This run uses the IHP SG13G2 PDK with a modified .lib file. The gates' delay, capacitance and power values were changed, so the results differ from those of the original IHP SG13G2. The other PDK files (.lef, .gds, wire RC) are unchanged.

### src/rtl/serial_link_perf_pkg.sv
// Shared types for the serial link performance counters.
//   perf_state_e    : controller state encoding (also exported on state_o)
//   perf_evt_t      : per-channel event decode for one cycle
//   PerfMaxChannels : largest supported channel count
package serial_link_perf_pkg;

  localparam int unsigned PerfMaxChannels = 8;

  typedef enum logic [1:0] {
    PERF_IDLE  = 2'd0,
    PERF_RUN   = 2'd1,
    PERF_FLUSH = 2'd2
  } perf_state_e;

  // Stall is decoded separately so builds without stall counters carry no
  // dangling bits.
  typedef struct packed {
    logic vld;
    logic xfer;
    logic cred;
  } perf_evt_t;

  function automatic perf_evt_t perf_decode(input logic v, input logic r, input logic c);
    perf_evt_t e;
    e.vld  = v;
    e.xfer = v & r;
    e.cred = v & r & c;
    return e;
  endfunction

endpackage

### src/rtl/serial_link_perf_sat_cnt.sv
// One saturating event counter.
//   en_i       : count this cycle (ignored once at all-ones)
//   clr_i      : synchronous zero, highest priority
//   load_i     : synchronous load of load_val_i
//   cnt_inc_o  : current count plus this cycle's increment (saturated);
//                this is what the register takes absent clr/load, and is
//                what a snapshot taken this cycle must see.
module serial_link_perf_sat_cnt
  #(parameter int unsigned Width = 32)
  (
    input  logic             clk_i,
    input  logic             rst_ni,
    input  logic             en_i,
    input  logic             clr_i,
    input  logic             load_i,
    input  logic [Width-1:0] load_val_i,
    output logic [Width-1:0] cnt_inc_o
  );

  logic [Width-1:0] cnt_q;

  assign cnt_inc_o = (en_i && (cnt_q != '1)) ? cnt_q + Width'(1) : cnt_q;

  always_ff @(posedge clk_i or negedge rst_ni) begin
    if (!rst_ni)     cnt_q <= '0;
    else if (clr_i)  cnt_q <= '0;
    else if (load_i) cnt_q <= load_val_i;
    else             cnt_q <= cnt_inc_o;
  end

endmodule

### src/rtl/serial_link_perf_counters.sv
// Per-channel valid/transfer/stall/credit-only event counters over a
// programmable cycle window, with a frozen snapshot handed out on a
// valid/ready handshake.
//   clk_i, rst_ni         : link clock, async active-low reset
//   enable_i, clear_i     : run/hold, synchronous clear of live counters
//   win_len_i             : window length (0 = free-running, no snapshots),
//                           latched when leaving IDLE
//   valid_i/ready_i/cred_only_i : monitored channels
//   snap_*                : snapshot handshake and data
//   overrun_o             : sticky, window ended with snapshot unaccepted
//   state_o               : controller state for debug
// Build option: define SERIAL_LINK_PERF_STALL_EN to build stall counters;
// otherwise snap_stall_cnt_o is tied to zero.
module serial_link_perf_counters
  import serial_link_perf_pkg::*;
  #(
    parameter int unsigned NumChannels = 3,
    parameter int unsigned CntWidth    = 32,
    parameter int unsigned WinWidth    = 24
  )
  (
    input  logic                                  clk_i,
    input  logic                                  rst_ni,
    input  logic                                  enable_i,
    input  logic                                  clear_i,
    input  logic [WinWidth-1:0]                   win_len_i,
    input  logic [NumChannels-1:0]                valid_i,
    input  logic [NumChannels-1:0]                ready_i,
    input  logic [NumChannels-1:0]                cred_only_i,
    output logic                                  snap_valid_o,
    input  logic                                  snap_ready_i,
    output logic [CntWidth-1:0]                   snap_cycles_o,
    output logic [NumChannels-1:0][CntWidth-1:0]  snap_valid_cnt_o,
    output logic [NumChannels-1:0][CntWidth-1:0]  snap_xfer_cnt_o,
    output logic [NumChannels-1:0][CntWidth-1:0]  snap_stall_cnt_o,
    output logic [NumChannels-1:0][CntWidth-1:0]  snap_cred_cnt_o,
    output logic                                  overrun_o,
    output logic [1:0]                            state_o
  );

  typedef logic [CntWidth-1:0]    cnt_t;
  typedef cnt_t [NumChannels-1:0] cnt_vec_t;
  typedef struct packed {
    cnt_t     cycles;
    cnt_vec_t vld;
    cnt_vec_t xfer;
    cnt_vec_t cred;
  } snap_t;

  perf_state_e         state_q, state_d;
  logic [WinWidth-1:0] len_q, win_q;
  logic                snap_valid_q, overrun_q;
  snap_t               snap_q;

  logic start, count_en, win_end, capture, drop, live_clr;

  // Events in a clear cycle are discarded, so clear also masks window-end.
  assign start    = (state_q == PERF_IDLE) && enable_i;
  assign count_en = (state_q == PERF_RUN) && enable_i && !clear_i;
  assign win_end  = count_en && (len_q != '0) && (win_q == len_q - WinWidth'(1));
  // An accept in the window-end cycle frees the slot for the new snapshot.
  assign capture  = win_end && (!snap_valid_q || snap_ready_i);
  assign drop     = win_end && snap_valid_q && !snap_ready_i;
  assign live_clr = clear_i || win_end;

  // Controller
  always_ff @(posedge clk_i or negedge rst_ni) begin
    if (!rst_ni) state_q <= PERF_IDLE;
    else         state_q <= state_d;
  end

  always_comb begin
    state_d = state_q;
    unique case (state_q)
      PERF_IDLE:  if (enable_i) state_d = PERF_RUN;
      PERF_RUN: begin
        if (!enable_i) state_d = PERF_IDLE;
        else if (drop) state_d = PERF_FLUSH;
      end
      PERF_FLUSH: state_d = PERF_RUN;
      default:    state_d = PERF_IDLE;
    endcase
  end

  // Window length and position
  always_ff @(posedge clk_i or negedge rst_ni) begin
    if (!rst_ni) begin
      len_q <= '0;
      win_q <= '0;
    end else begin
      if (start) len_q <= win_len_i;
      if (start || live_clr) win_q <= '0;
      else if (count_en)     win_q <= win_q + WinWidth'(1);
    end
  end

  // Live counters
  cnt_t     cyc_inc;
  cnt_vec_t vld_inc, xfer_inc, cred_inc;

  serial_link_perf_sat_cnt #(.Width(CntWidth)) u_cyc (
    .clk_i, .rst_ni, .en_i(count_en), .clr_i(live_clr),
    .load_i(1'b0), .load_val_i('0), .cnt_inc_o(cyc_inc)
  );

  for (genvar c = 0; c < NumChannels; c++) begin : g_ch
    perf_evt_t evt;
    assign evt = perf_decode(valid_i[c], ready_i[c], cred_only_i[c]);

    serial_link_perf_sat_cnt #(.Width(CntWidth)) u_vld (
      .clk_i, .rst_ni, .en_i(count_en & evt.vld), .clr_i(live_clr),
      .load_i(1'b0), .load_val_i('0), .cnt_inc_o(vld_inc[c])
    );
    serial_link_perf_sat_cnt #(.Width(CntWidth)) u_xfer (
      .clk_i, .rst_ni, .en_i(count_en & evt.xfer), .clr_i(live_clr),
      .load_i(1'b0), .load_val_i('0), .cnt_inc_o(xfer_inc[c])
    );
    serial_link_perf_sat_cnt #(.Width(CntWidth)) u_cred (
      .clk_i, .rst_ni, .en_i(count_en & evt.cred), .clr_i(live_clr),
      .load_i(1'b0), .load_val_i('0), .cnt_inc_o(cred_inc[c])
    );
  end

  // Snapshot and handshake
  always_ff @(posedge clk_i or negedge rst_ni) begin
    if (!rst_ni) begin
      snap_q       <= '0;
      snap_valid_q <= 1'b0;
      overrun_q    <= 1'b0;
    end else begin
      if (capture) begin
        snap_q       <= '{cycles: cyc_inc, vld: vld_inc, xfer: xfer_inc, cred: cred_inc};
        snap_valid_q <= 1'b1;
      end else if (snap_ready_i) begin
        snap_valid_q <= 1'b0;
      end
      if (drop) overrun_q <= 1'b1;
    end
  end

`ifdef SERIAL_LINK_PERF_STALL_EN
  cnt_vec_t stall_inc, stall_q;

  for (genvar c = 0; c < NumChannels; c++) begin : g_stall
    serial_link_perf_sat_cnt #(.Width(CntWidth)) u_stall (
      .clk_i, .rst_ni, .en_i(count_en & valid_i[c] & ~ready_i[c]), .clr_i(live_clr),
      .load_i(1'b0), .load_val_i('0), .cnt_inc_o(stall_inc[c])
    );
  end

  always_ff @(posedge clk_i or negedge rst_ni) begin
    if (!rst_ni)      stall_q <= '0;
    else if (capture) stall_q <= stall_inc;
  end

  assign snap_stall_cnt_o = stall_q;
`else
  assign snap_stall_cnt_o = '0;
`endif

  assign snap_valid_o     = snap_valid_q;
  assign snap_cycles_o    = snap_q.cycles;
  assign snap_valid_cnt_o = snap_q.vld;
  assign snap_xfer_cnt_o  = snap_q.xfer;
  assign snap_cred_cnt_o  = snap_q.cred;
  assign overrun_o        = overrun_q;
  assign state_o          = state_q;

endmodule
### config.mk
export PLATFORM = ihp-sg13g2
export DESIGN_NAME = serial_link_perf_counters
export DESIGN_NICKNAME = d
export VERILOG_FILES = /design/src/rtl/serial_link_perf_pkg.sv /design/src/rtl/serial_link_perf_sat_cnt.sv /design/src/rtl/serial_link_perf_counters.sv
export SDC_FILE = /design/constraint.sdc
export NUM_CORES = 1
export LEC_CHECK = 0
export BUFFER_PORTS_ARGS = -buffer_cell sg13g2_buf_4
export CORE_MARGIN = 25
export CORE_UTILIZATION = 58
export DETAILED_ROUTE_END_ITERATION = 10
export LIB_FILES = /design/modified/sg13g2_stdcell_typ_1p20V_25C.lib
export PLACE_DENSITY = 0.9
export SLEW_MARGIN = 10
export SYNTH_ARGS = -nofsm -noshare
export SYNTH_HDL_FRONTEND = slang
export SYNTH_SLANG_ARGS = --single-unit
### constraint.sdc
create_clock -name clk_i -period 4.2 [get_ports clk_i]
set_input_delay 0.42 -clock clk_i [delete_from_list [all_inputs] [get_ports clk_i]]
set_output_delay 0.42 -clock clk_i [all_outputs]
set_load 0.005 [all_outputs]
### ihp-sg13g2_excerpts/config.mk
# From ihp-sg13g2/config.mk (excerpt)
# A value set with ?= is a default, which the design's own settings replace.
export DONT_USE_CELLS += \
sg13g2_lgcp_1 \
sg13g2_sighold \
sg13g2_slgcp_1 \
sg13g2_dfrbp_2
export MIN_ROUTING_LAYER    ?= Metal2
export MAX_ROUTING_LAYER    ?= Metal5
### ihp-sg13g2_excerpts/tech.lef
# From ihp-sg13g2/lef/sg13g2_tech.lef (excerpt)
LAYER Metal2
  TYPE ROUTING ;
  DIRECTION VERTICAL ;
  PITCH 0.48 ;
  WIDTH 0.20 ;
END Metal2
LAYER Metal3
  TYPE ROUTING ;
  DIRECTION HORIZONTAL ;
  PITCH 0.42 ;
  WIDTH 0.20 ;
END Metal3
LAYER Metal4
  TYPE ROUTING ;
  DIRECTION VERTICAL ;
  PITCH 0.48 ;
  WIDTH 0.20 ;
END Metal4
LAYER Metal5
  TYPE ROUTING ;
  DIRECTION HORIZONTAL ;
  PITCH 0.42 ;
  WIDTH 0.20 ;
END Metal5
# From ihp-sg13g2/lef/sg13g2_stdcell.lef (excerpt)
SITE CoreSite
  CLASS CORE ;
  SIZE 0.48 BY 3.78 ;
END CoreSite
### ihp-sg13g2_excerpts/setRC.tcl
# From ihp-sg13g2/setRC.tcl (excerpt)
# kohm/um and pF/um, for estimates until the routed wires are extracted.
set_layer_rc -layer Metal2 -resistance 2.53519E-03 -capacitance 1.69121E-04
set_layer_rc -layer Metal3 -resistance 1.54329E-03 -capacitance 1.82832E-04
set_layer_rc -layer Metal4 -resistance 6.31424E-04 -capacitance 1.66454E-04
set_layer_rc -layer Metal5 -resistance 6.84051E-04 -capacitance 8.57431E-05
set_wire_rc -signal -resistance 2.07259E-03 -capacitance 1.73072E-04
set_wire_rc -clock -resistance 2.48603E-03 -capacitance 1.44812E-04
### ihp-sg13g2_excerpts/modified/cells.lib
/* modified .lib: these are not the original PDK's values */
/* Excerpt of the modified library that the flow read. It holds, for a selection of cell families,
   the type with the most total area after synthesis of run 1. It also covers part of the worst
   setup path after layout of run 1. Some of that path's arcs have their delay table, with only the
   index points near the path's slews and loads. Where several tables fit an arc's edges, the
   slowest sets its delay; tables that set no delay on this path are left out. Further tables are
   examples, with their first few index points only. Everything else is left out. */
/* /design/modified/sg13g2_stdcell_typ_1p20V_25C.lib (modified) */
library (sg13g2_stdcell_typ_1p20V_25C) {
  delay_model : table_lookup;
  capacitive_load_unit (1,pf);
  leakage_power_unit : "1pW";
  time_unit : "1ns";
  voltage_unit : "1V";
  nom_voltage : 1.2;
  power_lut_template (POWER_7x7ds1) {
    variable_1 : input_transition_time;
    variable_2 : total_output_net_capacitance;
  }
  lu_table_template (TIMING_DELAY_7x7ds1) {
    variable_1 : input_net_transition;
    variable_2 : total_output_net_capacitance;
  }
  power_lut_template (passive_POWER_7x1ds1) {
    variable_1 : input_transition_time;
  }
  cell (sg13g2_a21oi_1) {
    area : 9.072;
    cell_leakage_power : 93.8711;
    pin (Y) {
      direction : "output";
      function : "!((A1*A2)+B1)";
      timing () {
        related_pin : "A1";
        timing_sense : negative_unate;
        timing_type : combinational;
        cell_rise (TIMING_DELAY_7x7ds1) {
          index_1 ("0.0186, 0.0966, 0.174");
          index_2 ("0.001, 0.0234, 0.039");
          values ( \
            "0.0731799, 0.278777, 0.419228", \
            "0.113331, 0.329413, 0.470526", \
            "0.135309, 0.371985, 0.514894" \
          );
        }
      }
    }
    pin (A1) {
      direction : "input";
      capacitance : 0.00295364;
    }
    pin (A2) {
      direction : "input";
      capacitance : 0.0029885;
    }
    pin (B1) {
      direction : "input";
      capacitance : 0.00282072;
    }
  }
  cell (sg13g2_and4_1) {
    area : 14.5152;
    cell_leakage_power : 124.565;
    pin (X) {
      direction : "output";
      function : "(A*B*C*D)";
      timing () {
        related_pin : "A";
        timing_sense : positive_unate;
        timing_type : combinational;
        cell_rise (TIMING_DELAY_7x7ds1) {
          index_1 ("0.0186, 0.0966");
          index_2 ("0.001, 0.0234");
          values ( \
            "0.180915, 0.312673", \
            "0.228737, 0.361587" \
          );
        }
      }
    }
    pin (A) {
      direction : "input";
      capacitance : 0.00267784;
    }
    pin (B) {
      direction : "input";
      capacitance : 0.00282024;
    }
    pin (C) {
      direction : "input";
      capacitance : 0.00281504;
    }
    pin (D) {
      direction : "input";
      capacitance : 0.00282404;
    }
  }
  cell (sg13g2_buf_16) {
    area : 45.36;
    cell_leakage_power : 1108.31;
    pin (X) {
      direction : "output";
      function : "A";
    }
    pin (A) {
      direction : "input";
      capacitance : 0.0226764;
    }
  }
  cell (sg13g2_buf_2) {
    area : 9.072;
    pin (X) {
      direction : "output";
      function : "A";
      timing () {
        related_pin : "A";
        timing_sense : positive_unate;
        timing_type : combinational;
        cell_rise (TIMING_DELAY_7x7ds1) {
          index_1 ("0.0186, 0.0966, 0.174, 0.3294");
          index_2 ("0.001, 0.0468, 0.078");
          values ( \
            "0.0874665, 0.196875, 0.265149", \
            "0.145873, 0.256968, 0.325166", \
            "0.183663, 0.297069, 0.365372", \
            "0.238356, 0.358359, 0.425549" \
          );
        }
      }
    }
    pin (A) {
      direction : "input";
      capacitance : 0.00348362;
    }
  }
  cell (sg13g2_dfrbpq_1) {
    area : 48.9888;
    cell_leakage_power : 367.572;
    pin (Q) {
      direction : "output";
      function : "IQ";
      timing () {
        related_pin : "CLK";
        timing_sense : non_unate;
        timing_type : rising_edge;
        cell_fall (TIMING_DELAY_7x7ds1) {
          index_1 ("0.0186, 0.0966");
          index_2 ("0.001, 0.0234");
          values ( \
            "0.183599, 0.24885", \
            "0.228354, 0.293755" \
          );
        }
      }
    }
    pin (CLK) {
      direction : "input";
      capacitance : 0.00274198;
      internal_power () {
        rise_power (passive_POWER_7x1ds1) {
          index_1 ("0.0186, 0.0966, 0.174");
          values ( \
            "0.0101631, 0.00980766, 0.00983195" \
          );
        }
      }
    }
    pin (D) {
      direction : "input";
      capacitance : 0.00140542;
    }
    pin (RESET_B) {
      direction : "input";
      capacitance : 0.00503579;
    }
    ff (IQ,IQN) {
      clear : "RESET_B'";
      clocked_on : "CLK";
      next_state : "D";
    }
  }
  cell (sg13g2_inv_1) {
    area : 5.4432;
    cell_leakage_power : 63.0032;
    pin (Y) {
      direction : "output";
      function : "!(A)";
      timing () {
        related_pin : "A";
        timing_sense : negative_unate;
        timing_type : combinational;
        cell_rise (TIMING_DELAY_7x7ds1) {
          index_1 ("0.0186, 0.0966, 0.174");
          index_2 ("0.001, 0.0234, 0.039");
          values ( \
            "0.0398955, 0.1647, 0.248586", \
            "0.0772768, 0.247115, 0.334343", \
            "0.095951, 0.312398, 0.4098" \
          );
        }
      }
    }
    pin (A) {
      direction : "input";
      capacitance : 0.0030395;
    }
  }
  cell (sg13g2_mux2_1) {
    area : 18.144;
    pin (X) {
      direction : "output";
      function : "(!S*A0)+(S*A1)";
      timing () {
        related_pin : "S";
        timing_sense : negative_unate;
        timing_type : combinational;
        when : "(A0 * !A1)";
        cell_fall (TIMING_DELAY_7x7ds1) {
          index_1 ("0.174, 0.3294, 0.6408");
          index_2 ("0.001, 0.0234");
          values ( \
            "0.226121, 0.303209", \
            "0.261825, 0.339023", \
            "0.314048, 0.391274" \
          );
        }
      }
    }
    pin (A0) {
      direction : "input";
      capacitance : 0.00397619;
    }
    pin (A1) {
      direction : "input";
      capacitance : 0.00412499;
    }
    pin (S) {
      direction : "input";
      capacitance : 0.00722194;
    }
  }
  cell (sg13g2_mux2_2) {
    area : 19.9584;
    cell_leakage_power : 334.035;
    pin (X) {
      direction : "output";
      function : "(!S*A0)+(S*A1)";
      internal_power () {
        related_pin : "S";
        rise_power (POWER_7x7ds1) {
          index_1 ("0.0186, 0.0966, 0.174");
          index_2 ("0.001, 0.0468, 0.078");
          values ( \
            "0.00757112, 0.00802595, 0.00807651", \
            "0.00755188, 0.00797456, 0.00801403", \
            "0.00758651, 0.0078801, 0.00794435" \
          );
        }
      }
    }
    pin (A0) {
      direction : "input";
      capacitance : 0.00396407;
    }
    pin (A1) {
      direction : "input";
      capacitance : 0.00411164;
    }
    pin (S) {
      direction : "input";
      capacitance : 0.00721032;
    }
  }
  cell (sg13g2_nand3_1) {
    area : 9.072;
    cell_leakage_power : 105.494;
    pin (Y) {
      direction : "output";
      function : "!(A*B*C)";
    }
    pin (A) {
      direction : "input";
      capacitance : 0.00290857;
    }
    pin (B) {
      direction : "input";
      capacitance : 0.00303958;
    }
    pin (C) {
      direction : "input";
      capacitance : 0.00300896;
    }
  }
  cell (sg13g2_nand4_1) {
    area : 10.8864;
    pin (Y) {
      direction : "output";
      function : "!(A*B*C*D)";
      timing () {
        related_pin : "D";
        timing_sense : negative_unate;
        timing_type : combinational;
        cell_fall (TIMING_DELAY_7x7ds1) {
          index_1 ("0.0186, 0.0966, 0.174, 0.3294");
          index_2 ("0.001, 0.0234");
          values ( \
            "0.15098, 0.47482", \
            "0.198005, 0.527773", \
            "0.23023, 0.570454", \
            "0.277532, 0.644307" \
          );
        }
      }
    }
    pin (A) {
      direction : "input";
      capacitance : 0.00289974;
    }
    pin (B) {
      direction : "input";
      capacitance : 0.00304044;
    }
    pin (C) {
      direction : "input";
      capacitance : 0.00305936;
    }
    pin (D) {
      direction : "input";
      capacitance : 0.00302933;
    }
  }
  cell (sg13g2_nor2b_1) {
    area : 9.072;
    cell_leakage_power : 72.9445;
    pin (Y) {
      direction : "output";
      function : "!(A+!B_N)";
    }
    pin (A) {
      direction : "input";
      capacitance : 0.00350818;
    }
    pin (B_N) {
      direction : "input";
      capacitance : 0.00271912;
    }
  }
  cell (sg13g2_nor4_2) {
    area : 21.7728;
    pin (Y) {
      direction : "output";
      function : "!(A+B+C+D)";
      timing () {
        related_pin : "A";
        timing_sense : negative_unate;
        timing_type : combinational;
        cell_rise (TIMING_DELAY_7x7ds1) {
          index_1 ("0.0186, 0.0966");
          index_2 ("0.001, 0.0468, 0.078");
          values ( \
            "0.21796, 0.756783, 1.11817", \
            "0.267854, 0.807755, 1.17044" \
          );
        }
      }
    }
    pin (A) {
      direction : "input";
      capacitance : 0.00691066;
    }
    pin (B) {
      direction : "input";
      capacitance : 0.00686059;
    }
    pin (C) {
      direction : "input";
      capacitance : 0.00680647;
    }
    pin (D) {
      direction : "input";
      capacitance : 0.00664076;
    }
  }
  cell (sg13g2_o21ai_1) {
    area : 9.072;
    cell_leakage_power : 115.242;
    pin (Y) {
      direction : "output";
      function : "!((A1+A2)*B1)";
      timing () {
        related_pin : "A1";
        timing_sense : negative_unate;
        timing_type : combinational;
        cell_rise (TIMING_DELAY_7x7ds1) {
          index_1 ("0.0186, 0.0966");
          index_2 ("0.001, 0.0234");
          values ( \
            "0.078873, 0.26388", \
            "0.112511, 0.302118" \
          );
        }
      }
    }
    pin (A1) {
      direction : "input";
      capacitance : 0.00411329;
    }
    pin (A2) {
      direction : "input";
      capacitance : 0.00407553;
    }
    pin (B1) {
      direction : "input";
      capacitance : 0.00391575;
    }
  }
  cell (sg13g2_or4_1) {
    area : 14.5152;
    cell_leakage_power : 73.2243;
    pin (X) {
      direction : "output";
      function : "(A+B+C+D)";
      timing () {
        related_pin : "B";
        timing_sense : positive_unate;
        timing_type : combinational;
        cell_fall (TIMING_DELAY_7x7ds1) {
          index_1 ("0.0186, 0.0966");
          index_2 ("0.001, 0.0234");
          values ( \
            "0.213963, 0.316544", \
            "0.245264, 0.34803" \
          );
        }
      }
    }
    pin (A) {
      direction : "input";
      capacitance : 0.00315718;
    }
    pin (B) {
      direction : "input";
      capacitance : 0.00304652;
    }
    pin (C) {
      direction : "input";
      capacitance : 0.00300656;
    }
    pin (D) {
      direction : "input";
      capacitance : 0.00290639;
    }
  }
  cell (sg13g2_tielo) {
    area : 7.2576;
    cell_leakage_power : 53.2202;
    pin (L_LO) {
      direction : "output";
      function : "0";
    }
  }
  cell (sg13g2_xnor2_1) {
    area : 14.5152;
    cell_leakage_power : 181.133;
    pin (Y) {
      direction : "output";
      function : "!(A^B)";
      timing () {
        related_pin : "A";
        timing_sense : non_unate;
        timing_type : combinational;
        cell_rise (TIMING_DELAY_7x7ds1) {
          index_1 ("0.0186, 0.0966, 0.174");
          index_2 ("0.001, 0.0234");
          values ( \
            "0.0571159, 0.195736", \
            "0.0860347, 0.229512", \
            "0.104, 0.258685" \
          );
        }
      }
      internal_power () {
        related_pin : "B";
        rise_power (POWER_7x7ds1) {
          index_1 ("0.0186, 0.0966");
          index_2 ("0.001, 0.0234, 0.039");
          values ( \
            "0.00707965, 0.00705022, 0.00688961", \
            "0.00677955, 0.00691986, 0.00688576" \
          );
        }
      }
    }
    pin (A) {
      direction : "input";
      capacitance : 0.00545314;
    }
    pin (B) {
      direction : "input";
      capacitance : 0.00493566;
    }
  }
}
(results with the modified .lib)
### Cells and area after synthesis of run 1, for the excerpt's cell types

Instances and area:

| cell type | number | area of all instances (sq um) |
|---|---|---|
| dfrbpq_1 | 692 | 33900.2 |
| mux2_2 | 211 | 4211.2 |
| xnor2_1 | 226 | 3280.4 |
| buf_16 | 56 | 2540.2 |
| mux2_1 | 137 | 2485.7 |
| nor2b_1 | 232 | 2104.7 |
| nand3_1 | 115 | 1043.3 |
| and4_1 | 69 | 1001.5 |
| nand4_1 | 92 | 1001.5 |
| nor4_2 | 13 | 283.0 |
| inv_1 | 50 | 272.2 |
| a21oi_1 | 28 | 254.0 |
| o21ai_1 | 18 | 163.3 |
| or4_1 | 7 | 101.6 |
| buf_2 | 8 | 72.6 |
| tielo | 1 | 7.3 |
| other types (25) | 905 | 9327.5 |
| all cells | 2860 | 62050.4 |

### Slew, load and delay along the final worst setup path of run 1

Extracted parasitics: loads include the wires, and delays are computed at the effective capacitance, not at the whole load.

| start of the path | value |
|---|---|
| path kind | reg2reg |
| launch clock arrival | 0.6449 ns |

Arc by arc:

| cell type | timing arc | edges | wire delay to the input (ns) | input transition (ns) | output load (pF) | arc delay (ns) | arrival at the output (ns) |
|---|---|---|---|---|---|---|---|
| dfrbpq_1 | CLK->Q | rise->fall | 0.0000 | 0.0410 | 0.0136 | 0.2332 | 0.8781 |
| nor4_2 | A->Y | fall->rise | 0.0002 | 0.0596 | 0.0123 | 0.3767 | 1.2550 |
| buf_2 | A->X | rise->rise | 0.0001 | 0.3172 | 0.0143 | 0.2687 | 1.5238 |
| nand4_1 | D->Y | rise->fall | 0.0003 | 0.0785 | 0.0077 | 0.2859 | 1.8100 |
| buf_1 | A->X | fall->fall | 0.0001 | 0.3125 | 0.0107 | 0.2439 | 2.0539 |
| or4_1 | B->X | fall->fall | 0.0002 | 0.0772 | 0.0064 | 0.2625 | 2.3166 |
| nand3_1 | C->Y | fall->rise | 0.0001 | 0.0619 | 0.0123 | 0.1537 | 2.4703 |
| nand4_1 | D->Y | rise->fall | 0.0002 | 0.2009 | 0.0138 | 0.4355 | 2.9061 |
| nor3_2 | C->Y | fall->rise | 0.0002 | 0.3408 | 0.0057 | 0.2598 | 3.1660 |
| buf_2 | A->X | rise->rise | 0.0000 | 0.2272 | 0.0415 | 0.3036 | 3.4697 |
| buf_8 | A->X | rise->rise | 0.0018 | 0.1512 | 0.0946 | 0.2298 | 3.7013 |
| buf_8 | A->X | rise->rise | 0.0056 | 0.0981 | 0.0900 | 0.2006 | 3.9076 |
| buf_8 | A->X | rise->rise | 0.0030 | 0.0910 | 0.0339 | 0.1621 | 4.0727 |
| buf_2 | A->X | rise->rise | 0.0000 | 0.0506 | 0.0744 | 0.2814 | 4.3542 |
| mux2_1 | S->X | rise->fall | 0.0007 | 0.2456 | 0.0064 | 0.2610 | 4.6159 |

| at the end point | value |
|---|---|
| arrival time | 4.6160 ns |
| data required time | 4.7001 ns |
| slack | 0.0841 ns |

(results with the modified .lib)
==> results of run 1 <==
==> kinds of logic (layout without fill, tap and decap cells) <==
| family | Yosys count | after routing | share of synthesized area |
|---|---|---|---|
| muxes | 348 | 348 | 0.108 |
| and+or+nand+nor | 1073 | 1073 | 0.175 |
| buffers and inverters | 346 | 909 | 0.0824 |
| xor gates and xnor gates | 329 | 329 | 0.0770 |
| other | 1 | 96 | 0.000117 |
| AOI/OAI and AO/OA | 71 | 71 | 0.0117 |
| DFF | 692 | 692 | 0.546 |
==> timing repair <==
action / 4_1_cts / 5_1_grt
setup endpoints to repair: 293 / 570
gates resized for setup: 17 / 54
hold endpoints to repair: 23 / 1
setup buffers: 11 / 9
pin swaps: 10 / 9
hold buffers: 23 / 1
==> power by group through the flow <==
stage,sequential (mW),combinational (mW),clock [mW]
global route,8.24,0.401,5.85
detailed placement,8.35,0.324,0
finish,8.25,0.367,5.59
global placement,8.35,0.314,0
CTS,8.24,0.343,5.61
floorplan,8.33,0.232,0
==> routing by layer <==
| metal | track usage | wire length [µm] |
|---|---|---|
| Metal2 | 0.268 | 65800 |
| Metal5 | 0 | 2 |
| Metal4 | 0.00274 | 3160 |
| Metal3 | 0.169 | 52800 |
==> final timing paths <==
kind | startpoint | endpoint | slack, ps | cells past startpoint
worst max-delay path | len_q[10] | snap_cred_cnt_o[86] | 80 | 14
worst min-delay path | win_len_i[12] | len_q[12] | 120 | 3
worst max register to register | len_q[10] | snap_cred_cnt_o[86] | 80 | 14
worst min register to register | snap_xfer_cnt_o[90] | snap_xfer_cnt_o[90] | 390 | 1
max in group asynchronous | rst_ni | snap_valid_cnt_o[14] | 1900 | 6
min in group asynchronous | rst_ni | snap_cred_cnt_o[41] | 700 | 2
==> state kept, by name (all words and copies together) (netlist names) <==
name               count
g_ch.u_cred.cnt_q     96
g_ch.u_vld.cnt_q      96
g_ch.u_xfer.cnt_q     96
len_q                 24
overrun_o              1
snap_cred_cnt_o       96
snap_cycles_o         32
snap_valid_cnt_o      96
snap_valid_o           1
snap_xfer_cnt_o       96
state_o                2
u_cyc.cnt_q           32
win_q                 24
==> critical path: stages, from the launching register on <==
cell and delay [ps]:
dfrbpq_1 230, nor4_2 380, buf_2 270, nand4_1 290
buf_1 240, or4_1 260, nand3_1 150, nand4_1 440
nor3_2 260, buf_2 300, buf_8 230, buf_8 200
buf_8 160, buf_2 280, mux2_1 260
==> metrics by stage <==
stage / hold slack [ps] / area, µm²
CTS: 24.4 / 72100
floorplan: 360 / 62700
global placement: 375 / 66400
finish: 116 / 72600
global route: 51.0 / 72600
detailed placement: 385 / 66500
==> cell type report <==
cell class	count	area [µm²]
Inverter	51	279
Fill cell	4178	33500
Multi-Input combinational cell	1821	23000
Tie cell	96	697
Sequential cell	692	33900
Timing Repair Buffer	744	9580
Clock buffer	114	5150
==> cells in the final DEF (no fill, tap or decap), types with 96 or more instances in the layout <==
cell type | synthesis | layout
dfrbpq_1 | 692 | 686
buf_4 | 12 | 378
buf_1 | 191 | 235
nor2b_1 | 232 | 232
xnor2_1 | 226 | 226
mux2_2 | 211 | 211
nand2_1 | 140 | 140
mux2_1 | 137 | 137
buf_16 | 56 | 122
nand3_1 | 115 | 115
xor2_1 | 103 | 103
nor2b_2 | 101 | 101
tielo | 1 | 96
==> synthesized netlist by cell type, drive strengths merged <==
| cell | instances | area share |
|---|---|---|
| a22oi | 8 | 0.0014 |
| and2 | 68 | 0.0099 |
| nand2b | 11 | 0.0018 |
| and4 | 72 | 0.017 |
| xor2 | 103 | 0.024 |
| and3 | 45 | 0.0092 |
| nand3 | 115 | 0.017 |
| nor2b | 333 | 0.055 |
| o21ai | 18 | 0.0026 |
| buf | 295 | 0.078 |
| or2 | 6 | 0.00088 |
| mux2 | 348 | 0.11 |
| a21o | 14 | 0.0029 |
| a221oi | 3 | 0.00070 |
| dfrbpq | 692 | 0.55 |
| xnor2 | 226 | 0.053 |
| or3 | 5 | 0.0010 |
| nand2 | 142 | 0.017 |
| nor2 | 62 | 0.0074 |
| nor4 | 33 | 0.0081 |
| inv | 51 | 0.0045 |
| nand3b | 7 | 0.0014 |
| or4 | 8 | 0.0019 |
| tielo | 1 | 0.00012 |
| a21oi | 28 | 0.0041 |
| nand4 | 92 | 0.016 |
| nor3 | 74 | 0.012 |
==> run summary, run 1 <==
post-synthesis cell count = 2860
initial antenna violation count = 1
HP Class = in2reg
Die Y = 377 µm
Max-Cap Viols = 0
gpl congestion = 0.609
Chip Width = 377 µm
Worst Path Required = 4700 ps
Period minus WS final = 4120 ps
First DRT Iteration DRCs = 1375
Port Buffer Count = 361
total grt overflow = 0
Pleak = 2450 nW
share of cells above drive strength 1 = 0.270
Slew headroom = 0.650
die footprint = 142000 µm²
Final Total Pwr = 14.2 mW
FMAX = 243 MHz
Comb power frac = 0.026
vias in the first global route = 22900
CTS H-tree lvls = 4
Switching Share = 0.172
IO Pins = 458
Peak VDD IR = 0.00404 V
clock buffer depth = 3
largest net degree at the start of global routing = 17
latest clock arrival within the worst-skew pair = 650 ps
crit path kind = reg2reg
Post-Syn Area = 62100 µm²
first-pass GRT wire length = 178000 µm
Final Slew Violations = 0
Clock Skew = 21.3 ps
register area share after synthesis = 0.546
Post-Syn Area per Cell = 21.7 µm²
Slew @ Worst Pin = 877 ps
Num CTS Buffers = 104
critical path endpoint category = flop
Reg power frac = 0.580
violated checks = fanout limit
Wirelength per Cell = 34.6 µm
Synth Register Bits = 692
Core Area = 106000 µm²
pre-CTS setup slack = -682 ps
fin util = 0.685
PD cells = 196 nW/µm²
Layout area overhead = 17.1%
Placed Cells = 3361
CP Max Fanout = 8
Setup TNS Final = 0 ps
clock power share = 0.394
Total Routing Usage GR = 0.108
Worst setup SP type = flop
TritonCTS clock tree = built
Nets = 3548
total routed wirelength = 122000 µm
Crit path arrival time = 4620 ps
Starting Density = 0.585
row cnt = 86
via/cell ratio = 6.35
CTS root buf = buf_16
Yosys cell types = 41
Tcrit/Tclk final = 0.980
switching power = 2.45 mW
clock slew at reported path FFs = 40 ps
Antenna diodes = 0
Pre-antenna DRT Iters = 5
n_taps = 0
Fin. Hold Viols = 0
Finished Layout Cells = 3518
Final HPWL DP = 91300 µm
Final WS setup = 84.1 ps
YS warnings = 1
Power Internal = 11.8 mW
DRC viols = 0
final setup violating endpoints = 0
# clock sinks = 692
max-fanout violation count = 1
vias = 22300
post-route ant nets = 0
status = finished with violations
Note: power is estimated with default switching activity, not from simulation.
==> inputs of run 2 (changes only) <==
--- a/config.mk
+++ b/config.mk
@@ -8,9 +8,11 @@
 export BUFFER_PORTS_ARGS = -buffer_cell sg13g2_buf_4
 export CORE_MARGIN = 25
 export CORE_UTILIZATION = 58
+export CTS_CLUSTER_SIZE = 5
 export DETAILED_ROUTE_END_ITERATION = 10
 export LIB_FILES = /design/modified/sg13g2_stdcell_typ_1p20V_25C.lib
 export PLACE_DENSITY = 0.9
+export REMOVE_ABC_BUFFERS = 1
 export SLEW_MARGIN = 10
 export SYNTH_ARGS = -nofsm -noshare
 export SYNTH_HDL_FRONTEND = slang
==> constraint.sdc (replaced) <==
create_clock -name clk_i -period 4.2 [get_ports clk_i]
set_input_delay 0.42 -clock clk_i [delete_from_list [all_inputs] [get_ports clk_i]]
set_output_delay 0.42 -clock clk_i [all_outputs]
set_load 0.05 [all_outputs]
(results with the modified .lib)
==> run 2 against run 1 <==
  * The run still ends with fanout limit unresolved
  * Wire length rose by 7.9%
  * Clock power rose by 62%
  * Sequential power barely moved
  * Design area rose by 4.5%
  * Register-to-register slack got worse by 20 ps
  * Sequential cell count did not move
  * Cell count rose by 1.6%
  * Critical path type unchanged
==> run summary, run 2 (same netlist as run 1, synthesis figures left out) <==
TritonCTS clock tree = built
total grt overflow = 0
Final HPWL DP = 89500 µm
Pleak = 2380 nW
clock buffer depth = 4
largest net degree at the start of global routing = 17
hold_sp = valid_i[2]
DRC viols = 0
CP Max Fanout = 5
hold depth = 4
Worst setup SP type = flop
r2r endpoint = g_ch[0].u_cred.cnt_q[16]
# clock sinks = 692
Wirelength per Cell = 36.8 µm
Slew @ Worst Pin = 1190 ps
Total Routing Usage GR = 0.115
crit path kind = reg2reg
Fin. Hold Viols = 0
Period minus WS final = 4130 ps
fillers = 3724
Port Buffer Count = 361
Final Hold Slack = 243 ps
worst reg2reg path depth = 9
Max-Cap Viols = 0
row cnt = 86
First DRT Iteration DRCs = 1528
WHS Endpoint = snap_valid_cnt_o[64]
Core Area = 106000 µm²
Die Y = 377 µm
Tcrit/Tclk final = 0.984
Crit path arrival time = 4680 ps
max-fanout violation count = 1
Starting Density = 0.585
PD cells = 234 nW/µm²
Peak VDD IR = 0.00416 V
CTS H-tree lvls = 5
total routed wirelength = 131000 µm
Final Slew Violations = 0
Final WS setup = 68.7 ps
latest clock arrival within the worst-skew pair = 770 ps
status = finished with violations
die footprint = 142000 µm²
HP Class = in2reg
CTS root buf = buf_16
vias in the first global route = 23600
Pre-antenna DRT Iters = 5
Slew headroom = 0.527
via/cell ratio = 6.59
worst reg2reg startpoint = state_o[1]
R2R Setup Slk = 70 ps
RSZ-0062 raised after global routing = yes
commonest cells after routing, fill and taps aside = 689 x dfrbpq_1, 377 x buf_4, 232 x nor2b_1, 226 x xnor2_1, 216 x buf_1
final setup violating endpoints = 0
gpl congestion = 0.598
post-route ant nets = 0
n_taps = 0
Setup TNS Final = 0 ps
share of cells above drive strength 1 = 0.286
final instance area = 75900 µm²
critical path endpoint category = flop
violated checks = fanout limit
Num CTS Buffers = 188
Layout area overhead = 22.3%
clock slew at reported path FFs = 40 ps
Clock Skew = 57.3 ps
pre-CTS setup slack = -330 ps
vias = 23600
Antenna diodes = 0
Nets = 3604
Worst Path Required = 4750 ps
initial antenna violation count = 1
Chip Width = 377 µm
Worst Setup SP = state_o[1]
FMAX = 242 MHz
commonest non-fill, non-tap cell in the layout = dfrbpq_1
IO Pins = 458
first-pass GRT wire length = 191000 µm
Final Total Pwr = 17.7 mW
dpl cell area = 65800 µm²
==> run 2: cell types whose count changed in the layout (fill, tap and decap cells not counted), sizes merged <==
cell / delta
inv: +1
buf: +57
==> run 2: report_power, final <==
part | switching (mW) | internal [mW] | total [mW]
Combinational | 0.319 | 0.110 | 0.429
Sequential | 0.0397 | 8.22 | 8.26
Clock | 3.01 | 6.03 | 9.04
==> run 2: final cells by class <==
class / count / area [µm²] / area share
Clock inverter: 1 / 7.26 / 0.0000956
Timing Repair Buffer: 716 / 8950 / 0.118
Sequential cell: 692 / 33900 / 0.447
Clock buffer: 199 / 9030 / 0.119
Multi-Input combinational cell: 1821 / 23000 / 0.303
Tie cell: 96 / 697 / 0.00918
Inverter: 51 / 279 / 0.00368
==> run 2: routing by layer <==
layer / global-route usage / wire length (µm)
Metal4: 0.00242 / 4560
Metal5: 0 / 138
Metal3: 0.177 / 55700
Metal2: 0.294 / 71000
==> run 2: worst max-delay path by stage <==
stage / end / slack, ps / depth (start not counted)
final: g_ch[0].u_cred.cnt_q[16] / 70 / 9
after floorplan: snap_cred_cnt_o[11] / -21890 / 7
after global routing: g_ch[0].u_cred.cnt_q[16] / -160 / 9
after CTS: snap_cycles_o[22] / 20 / 12
after detailed placement: u_cyc.cnt_q[31] / -330 / 12
after global placement: g_ch[0].u_cred.cnt_q[24] / 20 / 9
==> run 2: critical path: stages, from the launching register on <==
cell      delay [ps]
dfrbpq_1         270
nand2b_2         310
buf_8            230
nor4_2           510
nand3_1          760
nor3_2           650
buf_1            360
nand4_1          350
xnor2_1          210
nor2b_1          310
==> run 2: timing repair <==
item                                   in CTS  in global routing
endpoints found under the hold margin      24                  0
pin swaps                                   6                 14
setup buffers                               5                 19
resized for setup                          16                 62
hold buffers                               24                  0
setup endpoints to repair                 104                464
==> run 2: through the flow <==
stage	util	std cells
2_1_floorplan	-	2660
3_3_place_gp	0.620	3324
3_5_place_dp	0.620	3328
4_1_cts	0.710	3557
5_1_grt	0.715	3576
6_report	0.715	3576
==> inputs of run 3 (changes only) <==
--- a/config.mk
+++ b/config.mk
@@ -7,11 +7,11 @@
 export LEC_CHECK = 0
 export BUFFER_PORTS_ARGS = -buffer_cell sg13g2_buf_4
 export CORE_MARGIN = 25
-export CORE_UTILIZATION = 58
+export CORE_UTILIZATION = 53
 export CTS_CLUSTER_SIZE = 5
 export DETAILED_ROUTE_END_ITERATION = 10
 export LIB_FILES = /design/modified/sg13g2_stdcell_typ_1p20V_25C.lib
-export PLACE_DENSITY = 0.9
+export PLACE_DENSITY_LB_ADDON = 0.15
 export REMOVE_ABC_BUFFERS = 1
 export SLEW_MARGIN = 10
 export SYNTH_ARGS = -nofsm -noshare
==> constraint.sdc (replaced) <==
create_clock -name clk_i -period 3.6 [get_ports clk_i]
set_input_delay 0.36 -clock clk_i [delete_from_list [all_inputs] [get_ports clk_i]]
set_output_delay 0.36 -clock clk_i [all_outputs]
set_load 0.05 [all_outputs]
(results with the modified .lib)
==> run 3 against run 2 <==
  * The run ends with fanout limit, setup timing unresolved
  * Critical path type unchanged
  * Core utilization is 2.0 points lower
  * Worst setup slack got worse by 370 ps
  * Design area rose by 6.3%
  * Via count down 4.8%
  * Power grew 17%
  * Clock power is 16% higher
==> run summary, run 3 (same netlist as run 1, synthesis figures left out) <==
status = finished with violations
violated checks = fanout limit, setup timing
DRC viols = 0
CP Max Fanout = 5
Total Routing Usage GR = 0.0991
Num CTS Buffers = 188
Worst setup SP type = flop
Antenna diodes = 0
TritonCTS clock tree = built
IO Pins = 458
Pre-antenna DRT Iters = 5
via/cell ratio = 6.08
total grt overflow = 0
gpl congestion = 0.576
vias in the first global route = 24100
total routed wirelength = 122000 µm
Peak VDD IR = 0.00713 V
Fin. Hold Viols = 0
WHS Endpoint = snap_valid_o
hold depth = 3
CP top delay family = simple AND/OR/NAND/NOR gates
critical-path cell list = nor4_2 -> and3_2 -> buf_2 -> nand3b_1 -> a22oi_1 -> nand4_1 -> buf_1 -> nor3_2 -> buf_8 -> buf_1 -> buf_8 -> buf_1 -> mux2_2
R2R Setup Slk = -300 ps
clock slew at reported path FFs = 40 ps
Final Hold Slack = 186 ps
worst reg2reg startpoint = len_q[1]
Slew @ Worst Pin = 804 ps
share of cells above drive strength 1 = 0.305
Layout area overhead = 30.0%
final setup violating endpoints = 628
most used cell, CP = buf_1
commonest cells after routing, fill and taps aside = 689 x dfrbpq_1, 371 x buf_4, 299 x buf_16, 257 x buf_1, 226 x xnor2_1
pre-CTS setup slack = -579 ps
clock buffer depth = 4
RSZ-0062 raised after global routing = yes
FMAX = 257 MHz
Buf+Inv Stages, Crit Path = 6
initial antenna violation count = 0
Port Buffer Count = 361
Wirelength per Cell = 33.0 µm
Chip Width = 392 µm
Core Area = 116000 µm²
Nets = 3719
die footprint = 154000 µm²
vias = 22500
Crit path arrival time = 4480 ps
Max stage delay cell, worst path = and3_2
Reg power frac = 0.464
latest clock arrival within the worst-skew pair = 750 ps
largest net degree at the start of global routing = 17
First DRT Iteration DRCs = 1039
crit path kind = reg2reg
Worst Path Required = 4180 ps
CTS H-tree lvls = 5
commonest non-fill, non-tap cell in the layout = dfrbpq_1
switching power = 3.87 mW
Final Slew Violations = 0
row cnt = 90
Die Y = 392 µm
Worst Setup SP = len_q[1]
Tcrit/Tclk final = 1.08
hold_sp = snap_ready_i
clock power share = 0.505
post-route ant nets = 0
PD cells = 257 nW/µm²
r2r endpoint = snap_cred_cnt_o[41]
Final HPWL DP = 91600 µm
first-pass GRT wire length = 180000 µm
Slew headroom = 0.680
Starting Density = 0.534
CTS root buf = buf_16
Largest stage delay, worst path = 440 ps
Power Internal = 16.8 mW
Final WS setup = -297 ps
# clock sinks = 692
n_taps = 0
Comb power frac = 0.031
max-fanout violation count = 1
Switching Share = 0.187
Max-Cap Viols = 0
Period minus WS final = 3900 ps
Clock Skew = 30.3 ps
HP Class = in2reg
Pleak = 2690 nW
Final Total Pwr = 20.7 mW
worst reg2reg path depth = 13
critical path endpoint category = flop
run 3: cell count changes in the layout (fill, tap and decap cells not counted), moves of 6 or more:
cell     previous run  this run
nor2b_1           232       218
buf_16            201       299
buf_8              38        47
buf_2              59        32
nor3_1             66        52
nor2b_2           101       115
buf_4             377       371
nor3_2              8        22
buf_1             216       257
run 3: tightest hold or removal path: stages:
cell and delay [ps]:
buf_4 100, nand2b_1 260, nand2_1 160
run 3: per-layer routing:
layer | wire (µm) | vias to the layer above | GRT usage | share of wire
Metal4 | 1740 | 10 | 0.00114 | 0.014
Metal5 | 55 | - | 0 | 0.00045
Metal2 | 64700 | 10400 | 0.237 | 0.53
Metal3 | 55300 | 288 | 0.165 | 0.45
Metal1 | - | 11700 | - | -
run 3: how the worst max path moves through the flow:
stage	endpoint	slack (ps)	cells past startpoint
after floorplan	snap_cred_cnt_o[11]	-22490	7
after global placement	g_ch[0].u_cred.cnt_q[13]	-390	10
after detailed placement	g_ch[2].u_cred.cnt_q[3]	-580	13
after CTS	state_o[1]	-190	16
after global routing	snap_cred_cnt_o[40]	-540	14
final	snap_cred_cnt_o[41]	-300	13
run 3: layout make-up:
| class | instances | area (µm²) |
|---|---|---|
| Tie cell | 96 | 697 |
| Multi-Input combinational cell | 1821 | 23200 |
| Clock inverter | 1 | 7.26 |
| Timing Repair Buffer | 831 | 13600 |
| Sequential cell | 692 | 33900 |
| Inverter | 51 | 279 |
| Clock buffer | 199 | 9030 |
| Fill cell | 4701 | 35400 |
run 3: power by group through the flow:
stage	logic [mW]	registers, mW	clock network [mW]
2_1_floorplan	0.229	9.74	0
3_3_place_gp	0.512	9.72	0
3_5_place_dp	0.522	9.72	0
4_1_cts	0.564	9.61	10.5
5_1_grt	0.694	9.61	10.9
6_report	0.644	9.61	10.5
run 3: timing repair:
action	CTS	global route
hold endpoints to repair	24	0
pin swaps	17	16
resized for setup	119	149
hold buffers	24	0
setup endpoints to repair	630	666
setup buffers	38	39
run 3: metrics by stage:
stage | setup TNS, ps | cell area, µm² | utilization | instances
2_1_floorplan | - | 57900 | - | 2660
3_3_place_gp | -73170 | 67400 | 0.580 | 3398
3_5_place_dp | -134230 | 67400 | 0.580 | 3400
4_1_cts | -39170 | 78500 | 0.676 | 3660
5_1_grt | -243190 | 80700 | 0.695 | 3691
6_report | -90900 | 80700 | 0.695 | 3691
